**src/rtl/sap_pkg.sv**
```systemverilog
// Shared definitions for the SAP boot-time program loader: state encoding
// and field byte-count helpers.
package sap_pkg;

    typedef enum logic [2:0] {
        S_IDLE, S_CLEAR, S_HDR_A, S_HDR_N, S_DATA, S_DONE, S_ERR
    } load_state_t;

    function automatic int addr_bytes(input int addr_w);
        return (addr_w + 7) / 8;
    endfunction

    function automatic int word_bytes(input int data_w);
        return data_w / 8;
    endfunction

    localparam int DATA_W_DEF = 16;
    localparam int ADDR_W_DEF = 8;
    localparam int AB = addr_bytes(ADDR_W_DEF);
    localparam int WB = word_bytes(DATA_W_DEF);

endpackage

```
**src/rtl/sap_byte_assembler.sv**
```systemverilog
// Packs NBYTES stream bytes MSB-first into one word; word/word_valid are
// combinational so the caller sees the full value on the last byte's cycle.
module sap_byte_assembler #(
    parameter int NBYTES = 2
) (
    input  logic                  clk,
    input  logic                  rst,
    input  logic                  clr,
    input  logic                  en,
    input  logic [7:0]            byte_in,
    output logic [NBYTES*8-1:0]   word,
    output logic                  word_valid
);
    localparam int CW = $clog2(NBYTES + 1);

    logic [NBYTES*8-1:0] sh;
    logic [CW-1:0]       cnt;
    logic [NBYTES*8+7:0] cat;

    assign cat        = {sh, byte_in};
    assign word       = cat[NBYTES*8-1:0];
    assign word_valid = en && (cnt == CW'(NBYTES - 1));

    always_ff @(posedge clk or posedge rst) begin
        if (rst) begin
            sh  <= '0;
            cnt <= '0;
        end else if (clr) begin
            cnt <= '0;
        end else if (en) begin
            sh  <= word;
            cnt <= word_valid ? '0 : cnt + CW'(1);
        end
    end

endmodule

```
**src/rtl/sap_prog_loader.sv**
```systemverilog
// Boot loader: optional RAM zero-fill, then a framed byte stream
// (start, count, words) written into RAM while the CPU is held in reset.
module sap_prog_loader
    import sap_pkg::*;
#(
    parameter int DATA_W   = 16,
    parameter int ADDR_W   = 8,
    parameter bit CLEAR_EN = 1'b1
) (
    input  logic              clk,
    input  logic              rst,
    input  logic              load_req,
    input  logic [7:0]        rx_data,
    input  logic              rx_valid,
    output logic              rx_ready,
    output logic              mem_we,
    output logic [ADDR_W-1:0] mem_addr,
    output logic [DATA_W-1:0] mem_wdata,
    output logic              cpu_rst,
    output logic              busy,
    output logic              done,
    output logic              err
);
    localparam int NAB   = addr_bytes(ADDR_W);
    localparam int NWB   = word_bytes(DATA_W);
    localparam int NW    = (NAB + 1) * 8;
    localparam int DEPTH = 2 ** ADDR_W;

    load_state_t       state;
    logic [ADDR_W-1:0] start, ptr;
    logic [ADDR_W:0]   remaining;

    logic              take, en_a, en_n, en_d, clr_asm;
    logic [NAB*8-1:0]  a_word;
    logic [NW-1:0]     n_word;
    logic [DATA_W-1:0] d_word;
    logic              a_vld, n_vld, d_vld;
    logic [NW:0]       end_sum;
    logic              too_big;

    assign take    = rx_valid && rx_ready;
    assign en_a    = take && (state == S_HDR_A);
    assign en_n    = take && (state == S_HDR_N);
    assign en_d    = take && (state == S_DATA);
    assign clr_asm = (state == S_IDLE) && load_req;

    sap_byte_assembler #(.NBYTES(NAB)) u_addr (
        .clk(clk), .rst(rst), .clr(clr_asm), .en(en_a), .byte_in(rx_data),
        .word(a_word), .word_valid(a_vld));

    sap_byte_assembler #(.NBYTES(NAB + 1)) u_cnt (
        .clk(clk), .rst(rst), .clr(clr_asm), .en(en_n), .byte_in(rx_data),
        .word(n_word), .word_valid(n_vld));

    sap_byte_assembler #(.NBYTES(NWB)) u_data (
        .clk(clk), .rst(rst), .clr(clr_asm), .en(en_d), .byte_in(rx_data),
        .word(d_word), .word_valid(d_vld));

    // Widened so start+N cannot wrap and the range check stays exact.
    assign end_sum = (NW+1)'(start) + (NW+1)'(n_word);
    assign too_big = end_sum > (NW+1)'(DEPTH);

    always_ff @(posedge clk or posedge rst) begin
        if (rst) begin
            state     <= S_IDLE;
            cpu_rst   <= 1'b1;
            rx_ready  <= 1'b0;
            mem_we    <= 1'b0;
            mem_addr  <= '0;
            mem_wdata <= '0;
            busy      <= 1'b0;
            done      <= 1'b0;
            err       <= 1'b0;
            start     <= '0;
            ptr       <= '0;
            remaining <= '0;
        end else begin
            case (state)
                S_IDLE: if (load_req) begin
                    busy    <= 1'b1;
                    cpu_rst <= 1'b1;
                    done    <= 1'b0;
                    err     <= 1'b0;
                    if (CLEAR_EN) begin
                        state     <= S_CLEAR;
                        mem_we    <= 1'b1;
                        mem_addr  <= '0;
                        mem_wdata <= '0;
                    end else begin
                        state    <= S_HDR_A;
                        rx_ready <= 1'b1;
                    end
                end
                S_CLEAR: begin
                    if (&mem_addr) begin
                        mem_we   <= 1'b0;
                        rx_ready <= 1'b1;
                        state    <= S_HDR_A;
                    end else begin
                        mem_addr <= mem_addr + ADDR_W'(1);
                    end
                end
                S_HDR_A: if (a_vld) begin
                    start <= a_word[ADDR_W-1:0];
                    state <= S_HDR_N;
                end
                S_HDR_N: if (n_vld) begin
                    if (too_big) begin
                        rx_ready <= 1'b0;
                        state    <= S_ERR;
                    end else if (n_word == '0) begin
                        rx_ready <= 1'b0;
                        state    <= S_DONE;
                    end else begin
                        ptr       <= start;
                        remaining <= n_word[ADDR_W:0];
                        state     <= S_DATA;
                    end
                end
                S_DATA: begin
                    // mem_we high marks the write cycle that follows the last byte of a word.
                    if (mem_we) begin
                        mem_we    <= 1'b0;
                        ptr       <= ptr + ADDR_W'(1);
                        remaining <= remaining - (ADDR_W+1)'(1);
                        if (remaining == (ADDR_W+1)'(1)) state <= S_DONE;
                        else rx_ready <= 1'b1;
                    end else if (d_vld) begin
                        mem_we    <= 1'b1;
                        mem_addr  <= ptr;
                        mem_wdata <= d_word;
                        rx_ready  <= 1'b0;
                    end
                end
                S_DONE: begin
                    done    <= 1'b1;
                    busy    <= 1'b0;
                    cpu_rst <= 1'b0;
                    state   <= S_IDLE;
                end
                S_ERR: begin
                    err   <= 1'b1;
                    busy  <= 1'b0;
                    state <= S_IDLE;
                end
                default: state <= S_IDLE;
            endcase
        end
    end

endmodule

```
**config.mk**
```make
export PLATFORM = ihp-sg13g2
export DESIGN_NAME = sap_prog_loader
export DESIGN_NICKNAME = d
export VERILOG_FILES = /design/src/rtl/sap_pkg.sv /design/src/rtl/sap_byte_assembler.sv /design/src/rtl/sap_prog_loader.sv
export SDC_FILE = /design/constraint.sdc
export NUM_CORES = 1
export LEC_CHECK = 0
export BUFFER_PORTS_ARGS = -buffer_cell sg13g2_buf_2
export CORE_MARGIN = 20
export CORE_UTILIZATION = 45
export CTS_CLUSTER_DIAMETER = 120
export DETAILED_ROUTE_END_ITERATION = 8
export PLACE_DENSITY_LB_ADDON = 0.05
export SLEW_MARGIN = 10
export SYNTH_ARGS = -nofsm -noshare
export SYNTH_HDL_FRONTEND = slang
export SYNTH_HIERARCHICAL = 1
export SYNTH_SLANG_ARGS = --single-unit
```
**constraint.sdc**
```tcl
create_clock -name clk -period 2.27 [get_ports clk]
set_input_delay 0.227 -clock clk [delete_from_list [all_inputs] [get_ports clk]]
set_output_delay 0.227 -clock clk [all_outputs]
set_load 0.01 [all_outputs]
```
**ihp-sg13g2_excerpts/config.mk**
```make
# From ihp-sg13g2/config.mk (excerpt)
# The design's config.mk overrides what is set with ?=.
export DONT_USE_CELLS += \
sg13g2_lgcp_1 \
sg13g2_sighold \
sg13g2_slgcp_1 \
sg13g2_dfrbp_2
export IO_PLACER_V ?= Metal2
export IO_PLACER_H ?= Metal3
export CORE_MARGIN ?= 17.5
export PLACE_DENSITY ?= 0.65
export MIN_ROUTING_LAYER    ?= Metal2
export MAX_ROUTING_LAYER    ?= Metal5
```
**ihp-sg13g2_excerpts/tech.lef**
```lef
# From ihp-sg13g2/lef/sg13g2_tech.lef (excerpt)
LAYER Metal1
  TYPE ROUTING ;
  DIRECTION HORIZONTAL ;
  PITCH 0.42 ;
  WIDTH 0.16 ;
END Metal1
LAYER Metal2
  TYPE ROUTING ;
  DIRECTION VERTICAL ;
  PITCH 0.48 ;
  WIDTH 0.20 ;
END Metal2
LAYER Metal3
  TYPE ROUTING ;
  DIRECTION HORIZONTAL ;
  PITCH 0.42 ;
  WIDTH 0.20 ;
END Metal3
LAYER Metal4
  TYPE ROUTING ;
  DIRECTION VERTICAL ;
  PITCH 0.48 ;
  WIDTH 0.20 ;
END Metal4
LAYER Metal5
  TYPE ROUTING ;
  DIRECTION HORIZONTAL ;
  PITCH 0.42 ;
  WIDTH 0.20 ;
END Metal5
# From ihp-sg13g2/lef/sg13g2_stdcell.lef (excerpt)
SITE CoreSite
  CLASS CORE ;
  SIZE 0.48 BY 3.78 ;
END CoreSite
```
**ihp-sg13g2_excerpts/setRC.tcl**
```tcl
# From ihp-sg13g2/setRC.tcl (excerpt)
# Resistance in kohm and capacitance in pF, per um of wire. Final timing uses extracted values instead.
set_layer_rc -layer Metal2 -resistance 2.53519E-03 -capacitance 1.69121E-04
set_layer_rc -layer Metal3 -resistance 1.54329E-03 -capacitance 1.82832E-04
set_layer_rc -layer Metal4 -resistance 6.31424E-04 -capacitance 1.66454E-04
set_layer_rc -layer Metal5 -resistance 6.84051E-04 -capacitance 8.57431E-05
set_wire_rc -signal -resistance 2.07259E-03 -capacitance 1.73072E-04
set_wire_rc -clock -resistance 2.48603E-03 -capacitance 1.44812E-04
```
**ihp-sg13g2_excerpts/cells.lib**
```liberty
/* Parts of the Liberty data used for synthesis and timing (excerpt, values as in the source). It
   holds, for a selection of cell families, the type with the most total area after synthesis. Some
   cells of the worst setup path after synthesis are included. Delay tables are given for some arcs
   of that path. Of an arc's conditions, only those that set its delay on the path are kept. The
   other tables are samples, cut to their first index points. Everything else is left out. */
/* ihp-sg13g2/lib/sg13g2_stdcell_typ_1p20V_25C.lib */
library (sg13g2_stdcell_typ_1p20V_25C) {
  delay_model : table_lookup;
  capacitive_load_unit (1,pf);
  leakage_power_unit : "1pW";
  time_unit : "1ns";
  voltage_unit : "1V";
  nom_temperature : 25;
  nom_voltage : 1.2;
  operating_conditions (sg13g2_stdcell_typ_1p20V_25C) {
    process : 1;
    temperature : 25;
    voltage : 1.2;
  }
  power_lut_template (POWER_7x7ds1) {
    variable_1 : input_transition_time;
    variable_2 : total_output_net_capacitance;
  }
  lu_table_template (TIMING_DELAY_7x7ds1) {
    variable_1 : input_net_transition;
    variable_2 : total_output_net_capacitance;
  }
  power_lut_template (passive_POWER_7x1ds1) {
    variable_1 : input_transition_time;
  }
  cell (sg13g2_a22oi_1) {
    area : 10.8486;
    pin (Y) {
      direction : "output";
      function : "!((A1*A2)+(B1*B2))";
      timing () {
        related_pin : "B2";
        timing_sense : negative_unate;
        timing_type : combinational;
        when : "(A1 * !A2)";
        cell_fall (TIMING_DELAY_7x7ds1) {
          index_1 ("0.0186, 0.0966, 0.174, 0.3294, 0.6408, 1.263, 2.5074");
          index_2 ("0.001, 0.0234, 0.039, 0.0648, 0.108, 0.18, 0.3");
          values ( \
            "0.0346027, 0.128508, 0.192537, 0.297978, 0.474808, 0.768829, 1.25867", \
            "0.0598503, 0.170419, 0.23514, 0.340913, 0.517417, 0.811947, 1.30177", \
            "0.0741788, 0.206527, 0.275347, 0.382694, 0.559502, 0.853616, 1.34394", \
            "0.0935818, 0.263053, 0.343488, 0.461037, 0.642365, 0.936887, 1.42612", \
            "0.1207, 0.346919, 0.449692, 0.590871, 0.795374, 1.10384, 1.59528", \
            "0.156251, 0.466003, 0.601299, 0.786018, 1.0386, 1.39681, 1.92503", \
            "0.202641, 0.623543, 0.812434, 1.06019, 1.39482, 1.84742, 2.47895" \
          );
        }
      }
    }
    pin (A1) {
      direction : "input";
      capacitance : 0.00310361;
      rise_capacitance : 0.00308057;
      fall_capacitance : 0.00312665;
    }
    pin (A2) {
      direction : "input";
      capacitance : 0.00309569;
      rise_capacitance : 0.00314706;
      fall_capacitance : 0.00304433;
    }
    pin (B1) {
      direction : "input";
      capacitance : 0.00303787;
      rise_capacitance : 0.00317505;
      fall_capacitance : 0.0029007;
    }
    pin (B2) {
      direction : "input";
      capacitance : 0.00301539;
      rise_capacitance : 0.00307879;
      fall_capacitance : 0.002952;
    }
  }
  cell (sg13g2_and4_2) {
    area : 16.3296;
    pin (X) {
      direction : "output";
      function : "(A*B*C*D)";
      timing () {
        related_pin : "D";
        timing_sense : positive_unate;
        timing_type : combinational;
        cell_rise (TIMING_DELAY_7x7ds1) {
          index_1 ("0.0186, 0.0966, 0.174, 0.3294, 0.6408, 1.263, 2.5074");
          index_2 ("0.001, 0.0468, 0.078, 0.1296, 0.216, 0.36, 0.6");
          values ( \
            "0.16799, 0.266941, 0.314442, 0.387928, 0.509749, 0.708489, 1.0411", \
            "0.1966, 0.295924, 0.343739, 0.417784, 0.538429, 0.738523, 1.07079", \
            "0.218312, 0.318436, 0.366087, 0.440165, 0.56105, 0.760889, 1.09361", \
            "0.252832, 0.35552, 0.403629, 0.478143, 0.599036, 0.798832, 1.13134", \
            "0.306838, 0.415002, 0.4644, 0.538597, 0.659594, 0.859599, 1.19227", \
            "0.383453, 0.502926, 0.553567, 0.629666, 0.751062, 0.950741, 1.28347", \
            "0.485595, 0.62629, 0.683185, 0.76286, 0.88849, 1.08699, 1.41888" \
          );
        }
      }
    }
    pin (A) {
      direction : "input";
      capacitance : 0.00237367;
      rise_capacitance : 0.00236495;
      fall_capacitance : 0.0023824;
    }
    pin (B) {
      direction : "input";
      capacitance : 0.00249258;
      rise_capacitance : 0.00253172;
      fall_capacitance : 0.00245345;
    }
    pin (C) {
      direction : "input";
      capacitance : 0.00249039;
      rise_capacitance : 0.00253879;
      fall_capacitance : 0.00244199;
    }
    pin (D) {
      direction : "input";
      capacitance : 0.0024971;
      rise_capacitance : 0.00255491;
      fall_capacitance : 0.00243929;
    }
  }
  cell (sg13g2_dfrbpq_1) {
    area : 48.9888;
    cell_leakage_power : 510.516;
    pin (Q) {
      direction : "output";
      function : "IQ";
    }
    pin (CLK) {
      direction : "input";
      capacitance : 0.00276968;
      rise_capacitance : 0.00296935;
      fall_capacitance : 0.00253673;
      internal_power () {
        rise_power (passive_POWER_7x1ds1) {
          index_1 ("0.0186, 0.0966");
          values ( \
            "0.0110468, 0.0106605" \
          );
        }
      }
    }
    pin (D) {
      direction : "input";
      capacitance : 0.00141962;
      rise_capacitance : 0.00140953;
      fall_capacitance : 0.00142972;
    }
    pin (RESET_B) {
      direction : "input";
      capacitance : 0.00508666;
      rise_capacitance : 0.00509659;
      fall_capacitance : 0.00507838;
    }
    ff (IQ,IQN) {
      clear : "RESET_B'";
      clocked_on : "CLK";
      next_state : "D";
    }
  }
  cell (sg13g2_mux2_1) {
    area : 18.144;
    cell_leakage_power : 246.339;
    pin (X) {
      direction : "output";
      function : "(!S*A0)+(S*A1)";
    }
    pin (A0) {
      direction : "input";
      capacitance : 0.00278055;
      rise_capacitance : 0.00282301;
      fall_capacitance : 0.00273808;
    }
    pin (A1) {
      direction : "input";
      capacitance : 0.00288461;
      rise_capacitance : 0.0029269;
      fall_capacitance : 0.00284232;
    }
    pin (S) {
      direction : "input";
      capacitance : 0.00505031;
      rise_capacitance : 0.00509659;
      fall_capacitance : 0.00500403;
    }
  }
  cell (sg13g2_nand2_1) {
    area : 7.2576;
    cell_leakage_power : 81.2456;
    pin (Y) {
      direction : "output";
      function : "!(A*B)";
    }
    pin (A) {
      direction : "input";
      capacitance : 0.00288593;
      rise_capacitance : 0.00292764;
      fall_capacitance : 0.00284422;
    }
    pin (B) {
      direction : "input";
      capacitance : 0.00297812;
      rise_capacitance : 0.00309603;
      fall_capacitance : 0.0028602;
    }
  }
  cell (sg13g2_o21ai_1) {
    area : 9.072;
    cell_leakage_power : 126.64;
    pin (Y) {
      direction : "output";
      function : "!((A1+A2)*B1)";
      internal_power () {
        related_pin : "B1";
        rise_power (POWER_7x7ds1) {
          index_1 ("0.0186, 0.0966, 0.174");
          index_2 ("0.001, 0.0234, 0.039");
          values ( \
            "0.00172614, 0.00224959, 0.00224182", \
            "0.00156982, 0.00200902, 0.00204874", \
            "0.00172095, 0.00186158, 0.00200056" \
          );
        }
      }
    }
    pin (A1) {
      direction : "input";
      capacitance : 0.00337155;
      rise_capacitance : 0.00346418;
      fall_capacitance : 0.00327892;
    }
    pin (A2) {
      direction : "input";
      capacitance : 0.0033406;
      rise_capacitance : 0.00352754;
      fall_capacitance : 0.00315366;
    }
    pin (B1) {
      direction : "input";
      capacitance : 0.00320963;
      rise_capacitance : 0.00329962;
      fall_capacitance : 0.00311964;
    }
  }
}
```
; ---- Cells and area after synthesis, for the excerpt's cell types
[synth_cell_usage]
columns = lib_cell, n, total_area_um2
row1 = dfrbpq_1, 79, 3870.1
row2 = o21ai_1, 60, 544.3
row3 = nand2_1, 73, 529.8
row4 = mux2_1, 26, 471.7
row5 = a22oi_1, 21, 227.8
row6 = and4_2, 1, 16.3
row7 = types not in the excerpt (31), 272, 2654.5
row8 = all cells, 532, 8314.6

; ---- Slew, load and delay along the worst setup path after synthesis
; OpenSTA, ideal clock, no wires.
[synth_path_start]
kind = input to register
input_arrival_ns = 0.2270
[synth_arcs]
columns = lib_cell, arc, edges, input_slew_ns, load_pF, cell_delay_ns, t_out_ns
row1 = buf_1, A -> X, fall -> fall, 0.0000, 0.0084, 0.0630, 0.2900
row2 = buf_8, A -> X, fall -> fall, 0.0355, 0.0187, 0.0774, 0.3674
row3 = a21o_1, A2 -> X, fall -> fall, 0.0232, 0.0054, 0.1151, 0.4825
row4 = a221oi_1, B1 -> Y, fall -> rise, 0.0345, 0.0126, 0.2048, 0.6873
row5 = o21ai_1, A2 -> Y, rise -> fall, 0.2240, 0.0108, 0.1379, 0.8252
row6 = a221oi_1, B1 -> Y, fall -> rise, 0.0959, 0.0121, 0.2230, 1.0482
row7 = or3_2, A -> X, rise -> rise, 0.2198, 0.0057, 0.1712, 1.2195
row8 = and4_2, D -> X, rise -> rise, 0.0350, 0.0090, 0.1913, 1.4107
row9 = o21ai_1, A1 -> Y, rise -> fall, 0.0541, 0.0028, 0.0664, 1.4771
row10 = a21o_1, A2 -> X, fall -> fall, 0.0403, 0.0084, 0.1307, 1.6078
row11 = buf_8, A -> X, fall -> fall, 0.0433, 0.0140, 0.0794, 1.6872
row12 = nand3_1, C -> Y, fall -> rise, 0.0218, 0.0069, 0.0498, 1.7370
row13 = buf_4, A -> X, rise -> rise, 0.0507, 0.0308, 0.1125, 1.8495
row14 = a22oi_1, B2 -> Y, rise -> fall, 0.0484, 0.0014, 0.0462, 1.8957
[synth_path_end]
t_arrival_ns = 1.8957
required_ns = 2.1443
path_slack_ns = 0.2486

==> results.txt <==
- Data required time at the worst endpoint: about 2.5 ns
* Final-stage net count: between 500 and 600
* Unrepaired setup endpoints after global routing: false
- Layout filler cell count: 1,088
- Summing all multi-input logic gate instances after layout gives around 0.0036 sq mm.
- The tightest hold path in the finished design has a slack of between 0.09 and 0.1 ns.
- Antenna-violating nets left: 0
- Clock-pin slew was measured on the worst setup and hold paths at 0.04 ns.
- Sequential-to-total area share from yosys stat: between 40 and 50%
* Number of diodes: 0
- The post-route netlist has 13.0% of its cells at a drive strength greater than 1.
- IR analysis of the VDD net gives a maximum drop of 5470 uV.
- Worst setup margin: 0.141 ns
- Status: finished with violations
- For this run, the number of Yosys warnings is 6.
- Initial DRT Pass Iterations: 4
* Count of buffers from port buffering: 41
- Top-area cell type share of the netlist area: 46.5%
- Once the floorplan was initialized, standard cells occupied between 40% and 50% of the core.
- Clock skew on the completed layout was measured at about 0.0086 ns.
- A synthesized cell averages ~16 sq um.
- Cell type with the largest total area after synthesis: sg13g2_dfrbpq_1
* Clk Tree Root Cell: sg13g2_buf_4
- Starting DRT DRC Count: between 150 and 200
* Number of global-route vias before repair: 3,868
* H-tree levels: 4
* Global-route usage over all layers: roughly 7.0%
* Hold Path End: start[3]$_DFFE_PP0P_
- Post-synthesis instance area: 0.00832 sq mm
- Die extent in y: 176 um
- After layout, the worst path uses a little over nine tenths of the clock period.
- The first global-routing pass estimated 24,500 um of wire.
- Timing would allow up to 470 MHz.
* Crit path kind: reg -> reg
* Max_slew headroom: a little over 80%
* Area of the die: 0.0310 sq mm
* Net count after synthesis: between 500 and 600
- Maximum number of pins on one net before global-route repair: 17
- The worst hold path belongs to the class in -> reg.
- Worst hold stages: 3
- Tapcell Cnt: 0
* CTS-repair resized insts: 0
* CTS tree: built
* Placement row count: 35
- Total chip power: 4.26 mW
- Power density cells: 486 mW/mm^2
* Element type at the critical path end: flip-flop
- Routability-driven placement finished with a final weighted congestion of 0.483.
- Slew at the pin closest to its max-slew limit: 0.455 ns
- Violated checks: fanout limit
* Die span in x: 176 um
- Pin placement for this block handled 42 I/O pins.
- Hold Path Origin: rx_data[3]
- Yosys reg bits: 79
- The number of antenna violations at the first check in global routing is 0.
- Number of DRC violations after detailed routing: 0
- The routed design could run at a clock period as short as about 2.1 ns.
- Of all nets on the critical path, the largest fanout is 7.
* Final Hold Fails: 0
- For flop-to-flop paths, the worst setup slack is 0.14 ns.
- In the synthesized netlist, the number of instances is about 530.
- Number of setup violations in the final report: 0
- Startpoint type of the worst setup path: flip-flop
* Final Max Slew Viols: 0
- Number of distinct library cell variants in the gate-level netlist after synthesis: 37
- After global routing the overflow that remains totals 0.
- Synthesis-to-finish area growth: 5.30%
* Clk Latency, worst-skew pair: 0.34 ns
- The number of max-fanout violations in the final report was 1.
- Using the TritonRoute via totals, the vias-per-cell ratio works out to 6.41.
- Cells taking the most area after synthesis: sg13g2_dfrbpq_1 (47%), sg13g2_o21ai_1 (6.5%), sg13g2_nand2_1 (6.4%), sg13g2_mux2_1 (5.7%), sg13g2_buf_1 (3.5%)
- In this run the critical register-to-register path is launched from start[0]$_DFFE_PP0P_.
- Post-Place Worst Slack: 0.0460 ns
* Total clock buffers created by CTS: 17
- After legalization and detailed placement, the total HPWL measured 12,100 um.
* Max-cap check violation count: 0
- Count of placed standard cells in the final layout, fillers left out: 577
* Placed cells: 557
- Static Leakage: 604 nW
- After floorplanning, the core was sized to cover 0.0179 sq mm.
- Length in cells of the worst reg-to-reg path: 12
* Clk buf depth: 2
* Vias post-DR: 3,700
- Across the whole layout, storage elements account for 0.00387 sq mm.
* Arrival @ worst endpoint: 2.34 ns
* Sum of routed wire length over all layers: 15,600 um
- In the final timing run, aggregate negative setup slack is 0 ns.
- Reg-to-reg endpoint: remaining[8]$_DFFE_PP0P_
- Clk sink count: 79
- The most used flip-flop cell after synthesis is sg13g2_dfrbpq_1.
- After detailed routing, the average wire length per cell comes to 27.1 um.
## worst max path at each step
stage / end / cells past startpoint / slack [ns] / startpoint
2_1_floorplan: ptr[1]$_DFFE_PP0P_ / 14 / 0.25 / rx_data[0]
3_3_place_gp: remaining[8]$_DFFE_PP0P_ / 12 / 0.1 / rx_data[1]
3_5_place_dp: ptr[4]$_DFFE_PP0P_ / 12 / 0.05 / rx_data[1]
4_1_cts: ptr[2]$_DFFE_PP0P_ / 11 / 0.09 / start[0]$_DFFE_PP0P_
5_1_grt: remaining[8]$_DFFE_PP0P_ / 12 / 0.01 / start[0]$_DFFE_PP0P_
6_report: remaining[8]$_DFFE_PP0P_ / 12 / 0.14 / start[0]$_DFFE_PP0P_
## registers in the layout, summed over array words and instances, names as in the netlist, 2 cells and up
register	cells
u_cnt/sh	8
state	3
start	8
ptr	8
u_data/sh	8
u_data/cnt	2
mem_wdata	16
u_cnt/cnt	2
remaining	9
mem_addr	8
## through the flow
step	utilization (%)	instance area (sq um)
after detailed placement	46.6	8340
after global placement	46.6	8340
after CTS	48.8	8740
after floorplan	-	8320
final	48.9	8760
after global routing	48.9	8760
## critical path: stages (launching register included)
cell and delay [ns]:
sg13g2_dfrbpq_1 0.23, sg13g2_a21o_1 0.14, sg13g2_a221oi_1 0.14, sg13g2_buf_2 0.13, sg13g2_o21ai_1 0.10, sg13g2_a221oi_1 0.26
sg13g2_o21ai_1 0.14, sg13g2_and4_2 0.14, sg13g2_or4_2 0.24, sg13g2_nand3_1 0.05, sg13g2_and2_1 0.16, sg13g2_buf_1 0.16
sg13g2_a21o_1 0.12
## cell type report
cell class	count	share of cell area, %
multi-input combinational	363	41.2
clock buffer	17	4.48
timing repair buffer	91	8.43
clock inverter	1	0.0622
sequential	79	44.2
inverter	26	1.64
## what timing repair did
item	in CTS	in global routing
setup buffers	0	2
setup endpoints to repair	0	12
hold buffers	0	0
## cell families (layout without fill, tap and decap cells)
family,count (synthesis),in the layout,synth area share [%]
AO/OA/AOI/OAI,118,118,14.1
XOR/XNOR,7,7,1.22
buffers and inverters,90,135,10.1
flip-flops,79,79,46.5
multiplexers,27,27,5.91
AND/OR/NAND/NOR,211,211,22.1
## layout by cell type, fill, tap and decap left out, types with 5 or more instances in the layout
master,instances
sg13g2_a21o_1,11
sg13g2_a21oi_1,21
sg13g2_a22oi_1,21
sg13g2_and2_1,10
sg13g2_and3_1,9
sg13g2_buf_1,48
sg13g2_buf_2,43
sg13g2_buf_8,16
sg13g2_dfrbpq_1,79
sg13g2_inv_1,26
sg13g2_mux2_1,26
sg13g2_nand2_1,73
sg13g2_nand2b_1,8
sg13g2_nand3_1,14
sg13g2_nand4_1,6
sg13g2_nor2_1,38
sg13g2_nor2b_1,10
sg13g2_nor3_1,15
sg13g2_nor4_1,8
sg13g2_o21ai_1,60
sg13g2_xnor2_1,5
## synth_stat cells, types with 2 or more instances
master           number
sg13g2_buf_2          3
sg13g2_or2_2          4
sg13g2_nor4_1         8
sg13g2_nor2b_2        2
sg13g2_nand2b_1       8
sg13g2_a21o_1        11
sg13g2_nand3_1       14
sg13g2_buf_1         40
sg13g2_or3_2          3
sg13g2_nand3b_1       3
sg13g2_or2_1          4
sg13g2_dfrbpq_1      79
sg13g2_nor3_1        15
sg13g2_a221oi_1       4
sg13g2_o21ai_1       60
sg13g2_nand2_1       73
sg13g2_buf_4         12
sg13g2_xor2_1         2
sg13g2_and3_1         9
sg13g2_nor2_1        38
sg13g2_a21oi_1       21
sg13g2_nor2b_1       10
sg13g2_a22oi_1       21
sg13g2_nand4_1        6
sg13g2_and2_1        10
sg13g2_inv_1         25
sg13g2_buf_8          8
sg13g2_xnor2_1        5
sg13g2_mux2_1        26
## metal layers
metal	routed length (um)	track usage (%)
Metal2	7740	16.5
Metal5	7	0
Metal3	7560	11.9
Metal4	311	0
## power breakdown
part           internal [mW]  total (mW)  switching, mW
sequential              2.27        2.47          0.201
clock                  0.532       0.909          0.377
combinational          0.397       0.877          0.480
total                   3.20        4.26           1.06
Note: power is estimated with default switching activity, not from simulation.
